$ cat src/rtl/fetch_pkg.sv
// fetch_pkg: shared types and constants for the instruction fetch unit.
//   state_e      - fetch FSM state encoding (FETCH, WAIT, HOLD)
//   MODE_*       - redirect_mode encodings (3 is reserved and ignored)
package fetch_pkg;

   typedef enum logic [1:0] {
      FETCH = 2'd0,   // request issued to instruction memory
      WAIT  = 2'd1,   // one request outstanding, waiting for the response
      HOLD  = 2'd2    // instruction presented downstream until consumed
   } state_e;

   localparam logic [1:0] MODE_BRANCH = 2'd0;
   localparam logic [1:0] MODE_JUMP   = 2'd1;
   localparam logic [1:0] MODE_JR     = 2'd2;

endpackage

$ cat src/rtl/fetch_target_gen.sv
// fetch_target_gen: combinational redirect target computation.
//   redirect_valid/mode  - redirect request and its kind
//   redirect_base        - PC+STEP of the redirecting instruction
//   redirect_imm         - branch word offset or 26-bit jump index
//   redirect_reg         - jump-register target
//   target_valid         - redirect is real (reserved mode suppressed)
//   target               - next fetch PC
module fetch_target_gen
   import fetch_pkg::*;
#(
   parameter int WIDTH = 32
) (
   input  logic             redirect_valid,
   input  logic [1:0]       redirect_mode,
   input  logic [WIDTH-1:0] redirect_base,
   input  logic [WIDTH-1:0] redirect_imm,
   input  logic [WIDTH-1:0] redirect_reg,
   output logic             target_valid,
   output logic [WIDTH-1:0] target
);

   // Clearing the low two bits by mask keeps every register bit in use.
   localparam logic [WIDTH-1:0] WORD_MASK = ~WIDTH'(3);

   always_comb begin
      // NOTE: every output gets a default first so no path can infer a latch.
      target_valid = 1'b0;
      target       = '0;
      case (redirect_mode)
         MODE_BRANCH: begin
            target_valid = redirect_valid;
            target       = redirect_base + (redirect_imm << 2);
         end
         MODE_JUMP: begin
            target_valid = redirect_valid;
            target       = {redirect_base[WIDTH-1:28], redirect_imm[25:0], 2'b00};
         end
         MODE_JR: begin
            target_valid = redirect_valid;
            target       = redirect_reg & WORD_MASK;
         end
         default: ;  // reserved mode: no redirect at all
      endcase
   end

endmodule

$ cat src/rtl/fetch_unit.sv
// fetch_unit: single-outstanding instruction fetch with redirect support.
//   clk, rst              - rising-edge clock, synchronous active-high reset
//   redirect_*            - one-cycle redirect request (see fetch_target_gen)
//   imem_req_valid/ready  - instruction memory request handshake
//   imem_req_addr         - request address (current pc)
//   imem_rsp_valid/data   - instruction memory response
//   inst_valid/ready      - downstream handshake
//   inst_data/pc/pc4      - fetched word, its address, address + STEP
module fetch_unit
   import fetch_pkg::*;
#(
   parameter int               WIDTH        = 32,
   parameter logic [WIDTH-1:0] RESET_VECTOR = '0,
   parameter int unsigned      STEP         = 4
) (
   input  logic             clk,
   input  logic             rst,
   input  logic             redirect_valid,
   input  logic [1:0]       redirect_mode,
   input  logic [WIDTH-1:0] redirect_base,
   input  logic [WIDTH-1:0] redirect_imm,
   input  logic [WIDTH-1:0] redirect_reg,
   output logic             imem_req_valid,
   output logic [WIDTH-1:0] imem_req_addr,
   input  logic             imem_req_ready,
   input  logic             imem_rsp_valid,
   input  logic [WIDTH-1:0] imem_rsp_data,
   output logic             inst_valid,
   output logic [WIDTH-1:0] inst_data,
   output logic [WIDTH-1:0] inst_pc,
   output logic [WIDTH-1:0] inst_pc4,
   input  logic             inst_ready
);

   localparam logic [WIDTH-1:0] STEP_W = WIDTH'(STEP);

   state_e           state_q, state_d;
   logic [WIDTH-1:0] pc_q, pc_d;
   logic [WIDTH-1:0] req_pc_q, req_pc_d;
   logic             drop_q, drop_d;
   logic             inst_valid_q, inst_valid_d;
   logic [WIDTH-1:0] inst_data_q, inst_data_d;
   logic [WIDTH-1:0] inst_pc_q, inst_pc_d;
   logic [WIDTH-1:0] inst_pc4_q, inst_pc4_d;

   logic             redir;
   logic [WIDTH-1:0] redir_target;

   fetch_target_gen #(.WIDTH(WIDTH)) u_target_gen (
      .redirect_valid (redirect_valid),
      .redirect_mode  (redirect_mode),
      .redirect_base  (redirect_base),
      .redirect_imm   (redirect_imm),
      .redirect_reg   (redirect_reg),
      .target_valid   (redir),
      .target         (redir_target)
   );

   always_comb begin
      state_d        = state_q;
      pc_d           = pc_q;
      req_pc_d       = req_pc_q;
      drop_d         = drop_q;
      inst_valid_d   = inst_valid_q;
      inst_data_d    = inst_data_q;
      inst_pc_d      = inst_pc_q;
      inst_pc4_d     = inst_pc4_q;
      imem_req_valid = 1'b0;

      case (state_q)
         FETCH: begin
            // Request is masked during reset so nothing leaks out before the
            // registers have taken their reset values.
            imem_req_valid = !rst;
            if (imem_req_ready) begin
               pc_d     = pc_q + STEP_W;
               req_pc_d = pc_q;
               state_d  = WAIT;
               // Accepted request now fetches from the wrong path.
               if (redir) drop_d = 1'b1;
            end
         end
         WAIT: begin
            if (imem_rsp_valid) begin
               if (drop_q || redir) begin
                  drop_d  = 1'b0;
                  state_d = FETCH;
               end else begin
                  inst_valid_d = 1'b1;
                  inst_data_d  = imem_rsp_data;
                  inst_pc_d    = req_pc_q;
                  inst_pc4_d   = req_pc_q + STEP_W;
                  state_d      = HOLD;
               end
            end else if (redir) begin
               drop_d = 1'b1;
            end
         end
         HOLD: begin
            if (inst_ready || redir) begin
               inst_valid_d = 1'b0;
               state_d      = FETCH;
            end
         end
         default: state_d = FETCH;
      endcase

      // Redirect overrides the sequential increment in every state.
      if (redir) pc_d = redir_target;
   end

   always_ff @(posedge clk) begin
      if (rst) begin
         // NOTE: sequential state uses non-blocking assignments so every flop
         // samples the values from before this edge.
         state_q      <= FETCH;
         pc_q         <= RESET_VECTOR;
         req_pc_q     <= '0;
         drop_q       <= 1'b0;
         inst_valid_q <= 1'b0;
         inst_data_q  <= '0;
         inst_pc_q    <= '0;
         inst_pc4_q   <= '0;
      end else begin
         state_q      <= state_d;
         pc_q         <= pc_d;
         req_pc_q     <= req_pc_d;
         drop_q       <= drop_d;
         inst_valid_q <= inst_valid_d;
         inst_data_q  <= inst_data_d;
         inst_pc_q    <= inst_pc_d;
         inst_pc4_q   <= inst_pc4_d;
      end
   end

   assign imem_req_addr = pc_q;
   assign inst_valid    = inst_valid_q;
   assign inst_data     = inst_data_q;
   assign inst_pc       = inst_pc_q;
   assign inst_pc4      = inst_pc4_q;

endmodule
$ cat config.mk
export PLATFORM = ihp-sg13g2
export DESIGN_NAME = fetch_unit
export DESIGN_NICKNAME = d
export VERILOG_FILES = /design/src/rtl/fetch_pkg.sv /design/src/rtl/fetch_target_gen.sv /design/src/rtl/fetch_unit.sv
export SDC_FILE = /design/constraint.sdc
export NUM_CORES = 1
export LEC_CHECK = 0
export ABC_CLOCK_PERIOD_IN_PS = 3120
export BUFFER_PORTS_ARGS = -buffer_cell sg13g2_buf_4
export CAP_MARGIN = 20
export CORE_UTILIZATION = 45
export DETAILED_ROUTE_END_ITERATION = 16
export PLACE_DENSITY = 0.74
export REMOVE_ABC_BUFFERS = 1
export SLEW_MARGIN = 10
export SYNTH_ARGS = -nofsm -noshare
export SYNTH_HDL_FRONTEND = slang
export SYNTH_SLANG_ARGS = --single-unit
$ cat constraint.sdc
create_clock -name clk -period 3.12 [get_ports clk]
set_input_delay 0.312 -clock clk [delete_from_list [all_inputs] [get_ports clk]]
set_output_delay 0.312 -clock clk [all_outputs]
set_load 0.02 [all_outputs]
$ cat ihp-sg13g2_excerpts/config.mk
# Excerpt of ihp-sg13g2/config.mk
# The design's config.mk overrides what is set with ?=.
export DONT_USE_CELLS += \
sg13g2_lgcp_1 \
sg13g2_sighold \
sg13g2_slgcp_1 \
sg13g2_dfrbp_2
export MIN_ROUTING_LAYER    ?= Metal2
export MAX_ROUTING_LAYER    ?= Metal5
$ cat ihp-sg13g2_excerpts/tech.lef
# Excerpt of ihp-sg13g2/lef/sg13g2_tech.lef
LAYER Metal1
  TYPE ROUTING ;
  DIRECTION HORIZONTAL ;
  PITCH 0.42 ;
  WIDTH 0.16 ;
END Metal1
LAYER Metal2
  TYPE ROUTING ;
  DIRECTION VERTICAL ;
  PITCH 0.48 ;
  WIDTH 0.20 ;
END Metal2
LAYER Metal3
  TYPE ROUTING ;
  DIRECTION HORIZONTAL ;
  PITCH 0.42 ;
  WIDTH 0.20 ;
END Metal3
LAYER Metal4
  TYPE ROUTING ;
  DIRECTION VERTICAL ;
  PITCH 0.48 ;
  WIDTH 0.20 ;
END Metal4
LAYER Metal5
  TYPE ROUTING ;
  DIRECTION HORIZONTAL ;
  PITCH 0.42 ;
  WIDTH 0.20 ;
END Metal5
# Excerpt of ihp-sg13g2/lef/sg13g2_stdcell.lef
SITE CoreSite
  CLASS CORE ;
  SIZE 0.48 BY 3.78 ;
END CoreSite
$ cat ihp-sg13g2_excerpts/setRC.tcl
# Excerpt of ihp-sg13g2/setRC.tcl
# kohm/um and pF/um, for estimates until the routed wires are extracted.
set_layer_rc -layer Metal2 -resistance 2.53519E-03 -capacitance 1.69121E-04
set_layer_rc -layer Metal3 -resistance 1.54329E-03 -capacitance 1.82832E-04
set_layer_rc -layer Metal4 -resistance 6.31424E-04 -capacitance 1.66454E-04
set_layer_rc -layer Metal5 -resistance 6.84051E-04 -capacitance 8.57431E-05
set_wire_rc -signal -resistance 2.07259E-03 -capacitance 1.73072E-04
set_wire_rc -clock -resistance 2.48603E-03 -capacitance 1.44812E-04
$ cat ihp-sg13g2_excerpts/cells.lib
/* Parts of the Liberty data used for synthesis and timing (excerpt, values as in the source). It
   holds, for a selection of cell families, the type with the most total area after synthesis of run
   1. It also covers part of the worst setup path after layout of run 1. Some of that path's arcs
   have their delay table, in full. The other tables are samples, cut to their first index points.
   Everything else is left out. */
/* ihp-sg13g2/lib/sg13g2_stdcell_typ_1p20V_25C.lib */
library (sg13g2_stdcell_typ_1p20V_25C) {
  delay_model : table_lookup;
  capacitive_load_unit (1,pf);
  leakage_power_unit : "1pW";
  time_unit : "1ns";
  voltage_unit : "1V";
  nom_temperature : 25;
  nom_voltage : 1.2;
  operating_conditions (sg13g2_stdcell_typ_1p20V_25C) {
    process : 1;
    temperature : 25;
    voltage : 1.2;
  }
  lu_table_template (TIMING_DELAY_7x7ds1) {
    variable_1 : input_net_transition;
    variable_2 : total_output_net_capacitance;
  }
  power_lut_template (passive_POWER_7x1ds1) {
    variable_1 : input_transition_time;
  }
  cell (sg13g2_a21oi_1) {
    area : 9.072;
    cell_leakage_power : 114.477;
    pin (Y) {
      direction : "output";
      function : "!((A1*A2)+B1)";
    }
    pin (A1) {
      direction : "input";
      capacitance : 0.00301392;
      rise_capacitance : 0.00298592;
      fall_capacitance : 0.00304192;
    }
    pin (A2) {
      direction : "input";
      capacitance : 0.00304949;
      rise_capacitance : 0.00309582;
      fall_capacitance : 0.00300316;
    }
    pin (B1) {
      direction : "input";
      capacitance : 0.00287829;
      rise_capacitance : 0.0029488;
      fall_capacitance : 0.00280779;
    }
  }
  cell (sg13g2_buf_1) {
    area : 7.2576;
    pin (X) {
      direction : "output";
      function : "A";
      timing () {
        related_pin : "A";
        timing_sense : positive_unate;
        timing_type : combinational;
        cell_fall (TIMING_DELAY_7x7ds1) {
          index_1 ("0.0186, 0.0966, 0.174, 0.3294, 0.6408, 1.263, 2.5074");
          index_2 ("0.001, 0.0234, 0.039, 0.0648, 0.108, 0.18, 0.3");
          values ( \
            "0.0526983, 0.107891, 0.142774, 0.200168, 0.296146, 0.455843, 0.722237", \
            "0.0854813, 0.142136, 0.177085, 0.234525, 0.330515, 0.491617, 0.756459", \
            "0.105421, 0.163464, 0.198522, 0.256115, 0.352066, 0.511884, 0.778005", \
            "0.132725, 0.194589, 0.229552, 0.287209, 0.383192, 0.54323, 0.809102", \
            "0.16867, 0.237272, 0.27227, 0.32979, 0.425438, 0.585066, 0.851331", \
            "0.212305, 0.292907, 0.329177, 0.387075, 0.482603, 0.641712, 0.908017", \
            "0.262584, 0.362418, 0.402889, 0.463657, 0.559591, 0.719389, 0.985341" \
          );
        }
      }
    }
    pin (A) {
      direction : "input";
      capacitance : 0.00226339;
      rise_capacitance : 0.00229273;
      fall_capacitance : 0.00223405;
    }
  }
  cell (sg13g2_dfrbpq_1) {
    area : 48.9888;
    cell_leakage_power : 510.516;
    pin (Q) {
      direction : "output";
      function : "IQ";
    }
    pin (CLK) {
      direction : "input";
      capacitance : 0.00276968;
      rise_capacitance : 0.00296935;
      fall_capacitance : 0.00253673;
      internal_power () {
        rise_power (passive_POWER_7x1ds1) {
          index_1 ("0.0186, 0.0966");
          values ( \
            "0.0110468, 0.0106605" \
          );
        }
      }
    }
    pin (D) {
      direction : "input";
      capacitance : 0.00141962;
      rise_capacitance : 0.00140953;
      fall_capacitance : 0.00142972;
    }
    pin (RESET_B) {
      direction : "input";
      capacitance : 0.00508666;
      rise_capacitance : 0.00509659;
      fall_capacitance : 0.00507838;
    }
    ff (IQ,IQN) {
      clear : "RESET_B'";
      clocked_on : "CLK";
      next_state : "D";
    }
  }
  cell (sg13g2_nand2_1) {
    area : 7.2576;
    cell_leakage_power : 81.2456;
    pin (Y) {
      direction : "output";
      function : "!(A*B)";
    }
    pin (A) {
      direction : "input";
      capacitance : 0.00288593;
      rise_capacitance : 0.00292764;
      fall_capacitance : 0.00284422;
    }
    pin (B) {
      direction : "input";
      capacitance : 0.00297812;
      rise_capacitance : 0.00309603;
      fall_capacitance : 0.0028602;
    }
  }
  cell (sg13g2_nand4_1) {
    area : 10.8864;
    pin (Y) {
      direction : "output";
      function : "!(A*B*C*D)";
      timing () {
        related_pin : "D";
        timing_sense : negative_unate;
        timing_type : combinational;
        cell_fall (TIMING_DELAY_7x7ds1) {
          index_1 ("0.0186, 0.0966, 0.174, 0.3294, 0.6408, 1.263, 2.5074");
          index_2 ("0.001, 0.0234, 0.039, 0.0648, 0.108, 0.18, 0.3");
          values ( \
            "0.0829563, 0.26089, 0.383439, 0.585524, 0.924268, 1.4886, 2.429", \
            "0.108794, 0.289985, 0.412895, 0.615797, 0.954387, 1.51909, 2.45905", \
            "0.1265, 0.313436, 0.436884, 0.639755, 0.978807, 1.54337, 2.48389", \
            "0.15249, 0.354015, 0.480567, 0.684932, 1.02435, 1.58912, 2.53059", \
            "0.187634, 0.422377, 0.557601, 0.77073, 1.11463, 1.68012, 2.62139", \
            "0.228723, 0.531543, 0.685669, 0.918641, 1.28188, 1.86062, 2.80524", \
            "0.284925, 0.693449, 0.885356, 1.15815, 1.56272, 2.18255, 3.1595" \
          );
        }
      }
    }
    pin (A) {
      direction : "input";
      capacitance : 0.00287103;
      rise_capacitance : 0.00290247;
      fall_capacitance : 0.00283958;
    }
    pin (B) {
      direction : "input";
      capacitance : 0.00301034;
      rise_capacitance : 0.00310698;
      fall_capacitance : 0.00291369;
    }
    pin (C) {
      direction : "input";
      capacitance : 0.00302907;
      rise_capacitance : 0.00313842;
      fall_capacitance : 0.00291972;
    }
    pin (D) {
      direction : "input";
      capacitance : 0.00299934;
      rise_capacitance : 0.00312127;
      fall_capacitance : 0.00287742;
    }
  }
}
; ---- The excerpt's cells in the synthesized netlist of run 1
[synth_cells_by_type]
columns = lib_cell, n, area_um2
row1 = dfrbpq_1, 162, 7936.2
row2 = nand2_1, 255, 1850.7
row3 = a21oi_1, 166, 1506.0
row4 = buf_1, 104, 754.8
row5 = nand4_1, 18, 196.0
row6 = types not in the excerpt (30), 600, 6124.9
row7 = total, 1305, 18368.5

; ---- Slew, load and delay along the final worst setup path of run 1
; With extracted wires. A load is pins plus wire; the timer also models wire resistance, so a delay can differ from the table's value at that load.
[layout_path_start]
kind = register to register
launch_clock_arrival_ns = 0.3649
[layout_arcs]
columns = lib_cell, arc, edges, wire_delay_in_ns, input_transition_ns, load_pF, cell_delay_ns
row1 = dfrbpq_1, CLK -> Q, rise -> rise, 0.0000, 0.0253, 0.0324, 0.2495
row2 = and4_1, A -> X, rise -> rise, 0.0005, 0.1368, 0.0217, 0.2339
row3 = nand4_1, D -> Y, rise -> fall, 0.0005, 0.1121, 0.0178, 0.2487
row4 = nor4_2, D -> Y, fall -> rise, 0.0002, 0.2290, 0.0137, 0.1964
row5 = nand4_1, D -> Y, rise -> fall, 0.0001, 0.1906, 0.0028, 0.1443
row6 = buf_1, A -> X, fall -> fall, 0.0000, 0.0824, 0.0251, 0.1395
row7 = nor4_2, B -> Y, fall -> rise, 0.0005, 0.0843, 0.0120, 0.1942
row8 = and2_2, B -> X, rise -> rise, 0.0002, 0.1676, 0.0091, 0.1567
row9 = and2_2, B -> X, rise -> rise, 0.0000, 0.0398, 0.0273, 0.1402
row10 = nand4_1, C -> Y, rise -> fall, 0.0004, 0.0720, 0.0179, 0.2328
row11 = xnor2_1, B -> Y, fall -> rise, 0.0002, 0.2249, 0.0077, 0.1516
row12 = inv_2, A -> Y, rise -> fall, 0.0001, 0.1200, 0.0068, 0.0483
row13 = a21oi_2, A2 -> Y, fall -> rise, 0.0001, 0.0325, 0.0044, 0.0658
[layout_capture]
t_arrival_ns = 2.5698
required_ns = 3.3649
slack_ns = 0.7952

==> results of run 1 <==
-- worst max path at each step --
| stage | startpoint | endpoint | slack, ns | depth (start not counted) |
|---|---|---|---|---|
| 2_1_floorplan | redirect_mode[0] | inst_pc4[29] | -2.02 | 6 |
| 3_3_place_gp | redirect_base[10] | imem_req_addr[31] | 0.69 | 12 |
| 3_5_place_dp | redirect_base[10] | imem_req_addr[31] | 0.69 | 12 |
| 4_1_cts | req_pc_q[2] | inst_pc4[30] | 0.79 | 12 |
| 5_1_grt | req_pc_q[2] | inst_pc4[30] | 0.54 | 12 |
| 6_report | req_pc_q[2] | inst_pc4[30] | 0.80 | 12 |
-- registers in the layout, summed over array words and instances, names as in the netlist --
| signal | count |
|---|---|
| imem_req_addr | 32 |
| inst_data | 32 |
| inst_pc | 32 |
| req_pc_q | 32 |
| inst_pc4 | 30 |
| state_q | 2 |
| drop_q | 1 |
| inst_valid | 1 |
-- placed cells by master (no fill, tap or decap), types with 2 or more instances in the layout --
cell type	n
nand2_1	255
nand4_1	18
xnor2_1	60
or2_1	10
dfrbpq_1	162
mux2_1	6
nor4_1	11
a21o_1	11
xor2_1	31
a221oi_1	26
buf_1	97
and4_1	4
tiehi	162
o21ai_1	92
and3_1	5
buf_16	16
a21oi_1	166
buf_8	33
nor4_2	2
or3_1	8
or4_1	3
nor2b_1	8
buf_4	262
nor2_1	115
a22oi_1	14
nand3b_1	6
a21oi_2	2
and2_1	23
inv_1	46
nand3_1	32
nand2b_1	19
nor3_1	46
and2_2	2
-- per-layer routing --
layer   global-route usage, %  vias to the layer above  routed length, um
Metal5                      0                        -                  0
Metal4                  0.132                        0               1120
Metal3                   15.5                      184              18500
Metal2                   25.4                     4480              23200
Metal1                      -                     5252                  -
-- stage by stage --
step	setup TNS (ns)	worst slack, ns	power, mW	cell area (sq um)
finish	0	0.795	5.88	24500
CTS	0	0.790	5.91	24500
global route	0	0.541	6.09	24500
floorplan	-156.25	-2.02	3.35	18500
global placement	0	0.692	3.68	23000
detailed placement	0	0.686	3.69	23000
-- power groups by stage --
stage	sequential, mW	clock, mW	combinational [mW]
2_1_floorplan	3.03	0	0.315
3_3_place_gp	3.02	0	0.660
3_5_place_dp	3.02	0	0.671
4_1_cts	3.00	2.24	0.673
5_1_grt	3.01	2.33	0.746
6_report	2.99	2.21	0.675
-- Yosys cell counts, types with 8 or more instances --
cell type and number:
a21o_1 11, a21oi_1 166, a221oi_1 26, a22oi_1 14, and2_1 23, buf_1 104, dfrbpq_1 162, inv_1 44
nand2_1 255, nand2b_1 19, nand3_1 32, nand4_1 18, nor2_1 115, nor2b_1 8, nor3_1 46, nor4_1 11
o21ai_1 92, or2_1 10, or3_1 8, xnor2_1 60, xor2_1 31
-- worst max-delay path, cell delays in order, from the launching register on --
cell and delay [ns]:
dfrbpq_1 0.25, and4_1 0.23, nand4_1 0.25, nor4_2 0.20
nand4_1 0.14, buf_1 0.14, nor4_2 0.19, and2_2 0.16
and2_2 0.14, nand4_1 0.23, xnor2_1 0.15, inv_2 0.05
a21oi_2 0.07
-- cell type report --
type	count	share of cell area [%]
Clock buffer	49	6.13
Clock inverter	2	0.0444
Inverter	45	1.01
Multi-Input combinational cell	976	37.3
Sequential cell	162	32.3
Tie cell	162	4.79
Timing Repair Buffer	360	18.4
-- kinds of logic (layout without fill, tap and decap cells) --
| logic type | count (synthesis) | in the layout | share of synthesized area (%) |
|---|---|---|---|
| flops | 162 | 162 | 43.2 |
| buf+inv | 166 | 456 | 6.96 |
| simple gates | 568 | 568 | 25.5 |
| mux | 6 | 6 | 0.593 |
| other cells | 1 | 162 | 0.0395 |
| compound gates | 311 | 311 | 16.5 |
| xor+xnor | 91 | 91 | 7.19 |
==> qor.csv, run 1 <==
stage;metric;value;unit
grt;vias in the first global route;9960;
worst_setup_path;worst path required time;3.36;ns
grt;first-pass GRT wire length;66.5;mm
routing;Post-DRT Antenna Nets;0;
worst_setup_path;worst r2r path cells;12;
timing;Fmax;0.430;GHz
power_and_ir_drop;part of the power in the clock network;37.6;%
worst_hold_path;Min-Delay Startpoint;rst;
routing;drt via density;5.65;
finish;share of cells above drive strength 1;18.2;%
floorplanning;Cell Rows;53;
grt;total grt overflow;0;
worst_setup_path;Worst Path Arrival;2.57;ns
floorplanning;core area;40400;sq um
finish;area occupied by multi-input gates;9150;sq um
power_and_ir_drop;combinational fraction of design power;11.5;%
yosys;Main synth FF type;dfrbpq_1;
worst_setup_path;critical path capture point type;flop;
cts;post-CTS sizing;0;
run;maxcap violations;0;
cts;CTS Buf Count;49;
power_and_ir_drop;Max VDD drop;5.85;mV
finish;# diodes;0;
yosys;Synth cell types;35;
routing;Remaining DRCs;0;
timing;Clock Skew;0.00757;ns
grt;Overall Global Routing Usage;10.0;%
power_and_ir_drop;Leak;1140;nW
routing;final WL;42.9;mm
finish;final core utilization;60.8;%
floorplanning;# Taps;0;
power_and_ir_drop;sw frac;19.1;%
cts;worst skew pair latency;0.37;ns
power_and_ir_drop;internal power;4.75;mW
grt;antenna violations before repair;0;
timing;Worst Tran Pin Value;0.602;ns
yosys;Yosys top cell area share;43.2;%
timing;Final Cycle Share;74.5;%
cts;H-tree levels;5;
outcome;failing checks;max-fanout violations;
outcome;status;complete, but fails checks;
timing;max-fanout violation count;1;
timing;Max Slew Vio Count;0;
floorplanning;Starting Density;45.5;%
worst_setup_path;R2R Setup Slk;0.80;ns
floorplanning;Ports;266;
worst_setup_path;critical register-to-register path endpoint;inst_pc4[30];
timing;Fin. Hold Viols;0;
finish;final net count;1892;
worst_setup_path;critical path class;reg -> reg;
yosys;post-synthesis register bit count;162;
finish;final std cells w/o fill;1756;
power_and_ir_drop;net switching power;1.13;mW
floorplanning;die area;56200;sq um
cts;Hold-fix buffers, CTS;0;
cts;CTS root buf;buf_8;
yosys;Area contributors post-synth;dfrbpq_1, nand2_1, a21oi_1, xnor2_1, nor2_1;
worst_hold_path;Hold Path End;inst_data[7];
yosys;Cell Area, Synth;18400;sq um
timing;setup violators final;0;
place;IO Port Bufs;261;
cts;post-CTS setup buffer count;0;
place;routability cong.;0.544;
grt;largest net degree at the start of global routing;17;
yosys;Synth warnings;1;
yosys;Mapped Cells;1305;
routing;routed len/inst;24.4;um
worst_setup_path;Reg-to-Reg Start;req_pc_q[2];
cts;CTS tree;done;
routing;Iter 0 DRT Violations;481;
worst_setup_path;worst-path fanout max;7;
worst_hold_path;hold path cells;2;
yosys;Seq/Total Area, Yosys;43.2;%
worst_hold_path;Tightest Hold Check Type;in -> reg;
timing;RSZ-0062 raised after global routing;false;
place;dpl cells;1705;
place;detailed-placement wirelength estimate;35.3;mm
floorplanning;chip width;237;um
finish;Syn-to-layout area delta;33.6;%
timing;fin crit period;2.32;ns
worst_setup_path;CP Launch Type;flop;
floorplanning;Die Y;237;um
routing;drt first pass iters;4;
cts;CTS Sinks;162;
timing;Min Hold Slack;0.107;ns
routing;via count;9916;
power_and_ir_drop;pwr dens;240;nW/um^2
yosys;cell taking the most area after synthesis;dfrbpq_1;
power_and_ir_drop;Seq pwr share;50.9;%
cts;Clk pin slew, worst setup/hold paths;0.03;ns
finish;Layout fillers;2230;
cts;Max Root-Sink Buffers;3;
yosys;Mapped Avg Cell Area;14.1;sq um
timing;Max transition margin;76.0;%
finish;flip-flop and latch area;7940;sq um
Note: power is estimated with default switching activity, not from simulation.
==> run 2, diff against run 1 <==
- ABC_CLOCK_PERIOD_IN_PS: 3120 -> 2300
- clock period: 3.12 -> 2.3 ns (I/O delays scaled with it)
==> qor.csv, run 2 (synthesized netlist as in run 1, its figures left out) <==
stage;metric;value;unit
floorplanning;chip width;237;um
routing;final WL;43.3;mm
floorplanning;Starting Density;45.5;%
routing;drt via density;5.60;
routing;Iter 0 DRT Violations;521;
worst_setup_path;critical path capture point type;flop;
timing;worst setup margin;0.193;ns
floorplanning;Ports;266;
worst_setup_path;critical path class;reg -> reg;
floorplanning;die area;56200;sq um
worst_setup_path;crit path from;imem_req_addr[4];
worst_hold_path;Hold Path End;inst_data[7];
routing;routed len/inst;24.4;um
place;worst slack, placed;0.0274;ns
timing;Max Slew Vio Count;0;
worst_setup_path;Reg-to-Reg Start;imem_req_addr[4];
power_and_ir_drop;Leak;1120;nW
timing;Worst Tran Pin Value;0.482;ns
floorplanning;# Taps;0;
finish;commonest non-fill, non-tap cells in the layout;buf_4, nand2_1, a21oi_1, dfrbpq_1, tiehi;
routing;drt first pass iters;5;
worst_setup_path;worst r2r path cells;10;
worst_setup_path;worst path required time;2.55;ns
place;detailed-placement wirelength estimate;35.3;mm
cts;CTS Sinks;162;
timing;Max transition margin;80.8;%
worst_setup_path;R2R Setup Slk;0.19;ns
routing;Post-DRT Antenna Nets;0;
routing;Remaining DRCs;0;
timing;Clock Skew;0.0102;ns
cts;Max Root-Sink Buffers;3;
cts;CTS Buf Count;49;
worst_setup_path;worst-path fanout max;7;
grt;largest net degree at the start of global routing;17;
routing;via count;9967;
cts;CTS tree;done;
timing;max-fanout violation count;1;
place;routability cong.;0.542;
finish;final net count;1915;
finish;final core utilization;61.5;%
finish;share of cells above drive strength 1;18.4;%
timing;Final Cycle Share;91.6;%
worst_setup_path;critical register-to-register path endpoint;imem_req_addr[29];
power_and_ir_drop;pwr dens;322;nW/um^2
grt;first-pass GRT wire length;66.3;mm
timing;Min Hold Slack;0.0287;ns
timing;fin crit period;2.11;ns
cts;H-tree levels;5;
floorplanning;core area;40400;sq um
worst_setup_path;CP Launch Type;flop;
worst_hold_path;hold path cells;3;
routing;Metal4 WL;991;um
cts;Clk pin slew, worst setup/hold paths;0.03;ns
floorplanning;Cell Rows;53;
worst_hold_path;Min-Delay Startpoint;imem_rsp_data[7];
routing;Metal2 Routed Length;23.5;mm
power_and_ir_drop;Max VDD drop;8.28;mV
routing;routed length on Metal3;18.9;mm
timing;setup violators final;0;
timing;Fin. Hold Viols;0;
finish;# diodes;0;
outcome;failing checks;max-fanout violations;
grt;antenna violations before repair;0;
run;maxcap violations;0;
grt;total grt overflow;0;
finish;Layout fillers;2197;
outcome;status;complete, but fails checks;
grt;Overall Global Routing Usage;9.96;%
finish;commonest non-fill, non-tap cell in the layout;buf_4;
grt;vias in the first global route;10004;
cts;CTS root buf;buf_8;
place;IO Port Bufs;261;
worst_setup_path;Worst Path Arrival;2.36;ns
timing;Fmax;0.475;GHz
cts;worst skew pair latency;0.37;ns
power_and_ir_drop;Pwr Total;7.99;mW
finish;Syn-to-layout area delta;35.2;%
floorplanning;Die Y;237;um
worst_hold_path;Tightest Hold Check Type;in -> reg;
-- run 2: worst max-delay path by stage --
stage          depth (start not counted)  slack (ns)                 to
2_1_floorplan                          6       -2.76       inst_pc4[29]
3_3_place_gp                          11        0.05       inst_pc4[30]
3_5_place_dp                          10        0.03       inst_pc4[31]
4_1_cts                               11        0.03       inst_pc4[30]
5_1_grt                               13      -0.005       inst_pc4[30]
6_report                              10        0.19  imem_req_addr[29]
-- run 2: layout make-up --
class | count | area, sq um | share of cell area [%]
flip-flops and latches | 162 | 7940 | 32.0
clock buffers | 49 | 1500 | 6.06
multi-input cells | 976 | 9150 | 36.9
repair buffers | 383 | 4810 | 19.4
tie cells | 162 | 1180 | 4.73
inverters | 45 | 247 | 0.993
clock inverters | 2 | 10.9 | 0.0438
-- run 2: metrics by stage --
stage,area [sq um],TNS [ns],std cells
floorplan,18500,-227.23,1345
detailed placement,23100,0,1712
global placement,23100,0,1712
finish,24800,0,1779
CTS,24600,0,1764
global route,24800,-0.00695,1779
-- run 2: per-layer routing --
layer   GRT usage, %  share of wire (%)
Metal5             0                  0
Metal2          25.4                 54
Metal3          15.4                 44
Metal4        0.0852                2.3
-- run 2: repair_timing --
action / CTS / global route
setup endpoints to repair: 0 / 5
resized for setup: 0 / 1
setup buffers: 0 / 4
hold endpoints to repair: 2 / 11
hold buffers: 1 / 11
-- run 2: report_power, final --
| part | switching [mW] | internal [mW] |
|---|---|---|
| Sequential | 0.0910 | 3.97 |
| Combinational | 0.509 | 0.429 |
| Clock | 0.930 | 2.06 |
| Total | 1.53 | 6.46 |
-- run 2: worst max-delay path, stage by stage, from the launching register on --
cell,delay (ns)
dfrbpq_1,0.25
and4_1,0.24
nand4_1,0.18
nor3_1,0.20
and4_1,0.28
nand3_1,0.21
nor3_2,0.17
xor2_1,0.16
o21ai_1,0.08
a21oi_1,0.07
and4_1,0.16
==> run 3, diff against run 2 <==
==> constraint.sdc (replaced) <==
create_clock -name clk -period 2.3 [get_ports clk]
set_input_delay 0.115 -clock clk [delete_from_list [all_inputs] [get_ports clk]]
set_output_delay 0.115 -clock clk [all_outputs]
set_load 0.02 [all_outputs]
==> qor.csv, run 3 (synthesized netlist as in run 1, its figures left out) <==
stage;metric;value;unit
outcome;status;complete, but fails checks;
outcome;failing checks;max-fanout violations;
finish;Final Instance Area;25400;sq um
worst_setup_path;worst path required time;2.55;ns
routing;Post-DRT Antenna Nets;0;
timing;Fmax;0.463;GHz
routing;via count;10159;
floorplanning;Starting Density;45.5;%
timing;Max Slew Vio Count;0;
timing;Max transition margin;83.1;%
cts;Clk pin slew, worst setup/hold paths;0.03;ns
routing;routed len/inst;24.2;um
cts;CTS Buf Count;49;
worst_hold_path;Tightest Hold Check Type;in -> reg;
routing;drt via density;5.59;
floorplanning;die area;56200;sq um
grt;vias in the first global route;10428;
finish;Syn-to-layout area delta;38.4;%
power_and_ir_drop;Max VDD drop;12.7;mV
timing;worst setup margin;0.141;ns
grt;largest net degree at the start of global routing;17;
floorplanning;core area;40400;sq um
finish;final net count;1954;
timing;Fin. Hold Viols;0;
place;detailed-placement wirelength estimate;35.6;mm
grt;antenna violations before repair;0;
timing;Clock Skew;0.00736;ns
routing;Iter 0 DRT Violations;470;
cts;H-tree levels;5;
finish;# diodes;0;
power_and_ir_drop;part of the power in the clock network;37.3;%
floorplanning;Ports;266;
routing;Metal4 WL;1.29;mm
cts;CTS tree;done;
power_and_ir_drop;Leak;1110;nW
worst_setup_path;Worst Path Arrival;2.41;ns
worst_setup_path;worst-path fanout max;6;
worst_setup_path;CP Launch Type;flop;
floorplanning;# Taps;0;
routing;final WL;44.0;mm
worst_setup_path;critical path class;reg -> reg;
run;maxcap violations;0;
timing;fin crit period;2.16;ns
routing;Remaining DRCs;0;
cts;worst skew pair latency;0.37;ns
place;Post-DP Area;23100;sq um
grt;total grt overflow;0;
cts;Max Root-Sink Buffers;3;
place;IO Port Bufs;261;
timing;Final Cycle Share;93.9;%
cts;CTS Sinks;162;
worst_setup_path;critical path capture point type;flop;
floorplanning;Cell Rows;53;
routing;drt first pass iters;5;
timing;setup violators final;0;
floorplanning;Die Y;237;um
grt;Overall Global Routing Usage;10.3;%
power_and_ir_drop;net switching power;1.54;mW
power_and_ir_drop;internal power;6.49;mW
finish;share of cells above drive strength 1;18.0;%
place;worst slack, placed;0.0128;ns
cts;CTS root buf;buf_8;
finish;commonest non-fill, non-tap cells in the layout;buf_4, nand2_1, a21oi_1, dfrbpq_1, tiehi;
timing;max-fanout violation count;1;
routing;Metal2 Routed Length;23.6;mm
power_and_ir_drop;combinational fraction of design power;12.2;%
power_and_ir_drop;pwr dens;316;nW/um^2
finish;commonest non-fill, non-tap cell in the layout;buf_4;
power_and_ir_drop;Seq pwr share;50.6;%
place;routability cong.;0.541;
routing;routed length on Metal3;19.0;mm
timing;Worst Tran Pin Value;0.423;ns
grt;first-pass GRT wire length;68.3;mm
floorplanning;chip width;237;um
power_and_ir_drop;sw frac;19.2;%
## run 3: changes by cell type in the layout (fill, tap and decap cells not counted)
cell,previous run,this run
buf_1,101,108
dlygate4sd3_1,12,46
nor3_1,45,44
nor3_2,2,3
buf_4,263,261
## run 3: metal layers
metal | up-vias | share of wire, % | track usage [%]
Metal5 | - | 0.0091 | 0
Metal4 | 2 | 2.9 | 0.0465
Metal2 | 4602 | 54 | 26.2
Metal1 | 5364 | - | -
Metal3 | 191 | 43 | 15.9
## run 3: power groups by stage
stage / logic [mW] / clock network (mW) / registers (mW)
floorplan: 0.427 / 0 / 4.11
global placement: 0.905 / 0 / 4.09
detailed placement: 0.918 / 0 / 4.10
CTS: 0.971 / 3.02 / 4.06
global route: 1.07 / 3.15 / 4.08
finish: 0.976 / 3.00 / 4.06
## run 3: path summary, 6_finish.rpt
check,startpoint,end,slack (ns),cells past startpoint
setup reg to reg,req_pc_q[3],inst_pc4[30],0.14,14
hold reg to reg,inst_data[22],inst_data[22],0.30,2
setup / recovery,req_pc_q[3],inst_pc4[30],0.14,14
hold / removal,redirect_reg[17],imem_req_addr[17],0.03,4
## run 3: layout make-up
type	instances	area, sq um
clock buffers	49	1500
clock inverters	2	10.9
tie cells	162	1180
flip-flops and latches	162	7940
multi-input cells	976	9160
fillers	2111	15000
repair buffers	422	5390
inverters	45	247
## run 3: critical path: stages, from the launching register on
cell and delay (ns):
dfrbpq_1 0.25, and4_1 0.24, nand4_1 0.11, buf_2 0.11, nor4_2 0.15, nand4_1 0.13, buf_2 0.12, nor4_2 0.20
and2_2 0.16, and2_2 0.15, nand4_1 0.12, buf_2 0.12, xnor2_1 0.09, inv_2 0.04, a21oi_2 0.06
## run 3: what timing repair did
action / 4_1_cts / 5_1_grt
setup buffers: 0 / 4
endpoints found under the hold margin: 42 / 0
resized for setup: 0 / 2
setup endpoints to repair: 0 / 5
hold buffers: 46 / 0
## run 3: through the flow
step           util [%]  total power [mW]  TNS (ns)  cells  hold slack, ns
6_report           62.9              8.04         0   1818          0.0254
3_3_place_gp       57.2              5.00         0   1717           0.278
4_1_cts            62.8              8.06         0   1814         0.00792
3_5_place_dp       57.2              5.01         0   1717           0.286
5_1_grt            62.9              8.30   -0.0687   1818         0.00396
2_1_floorplan         -              4.54   -216.17   1345           0.168
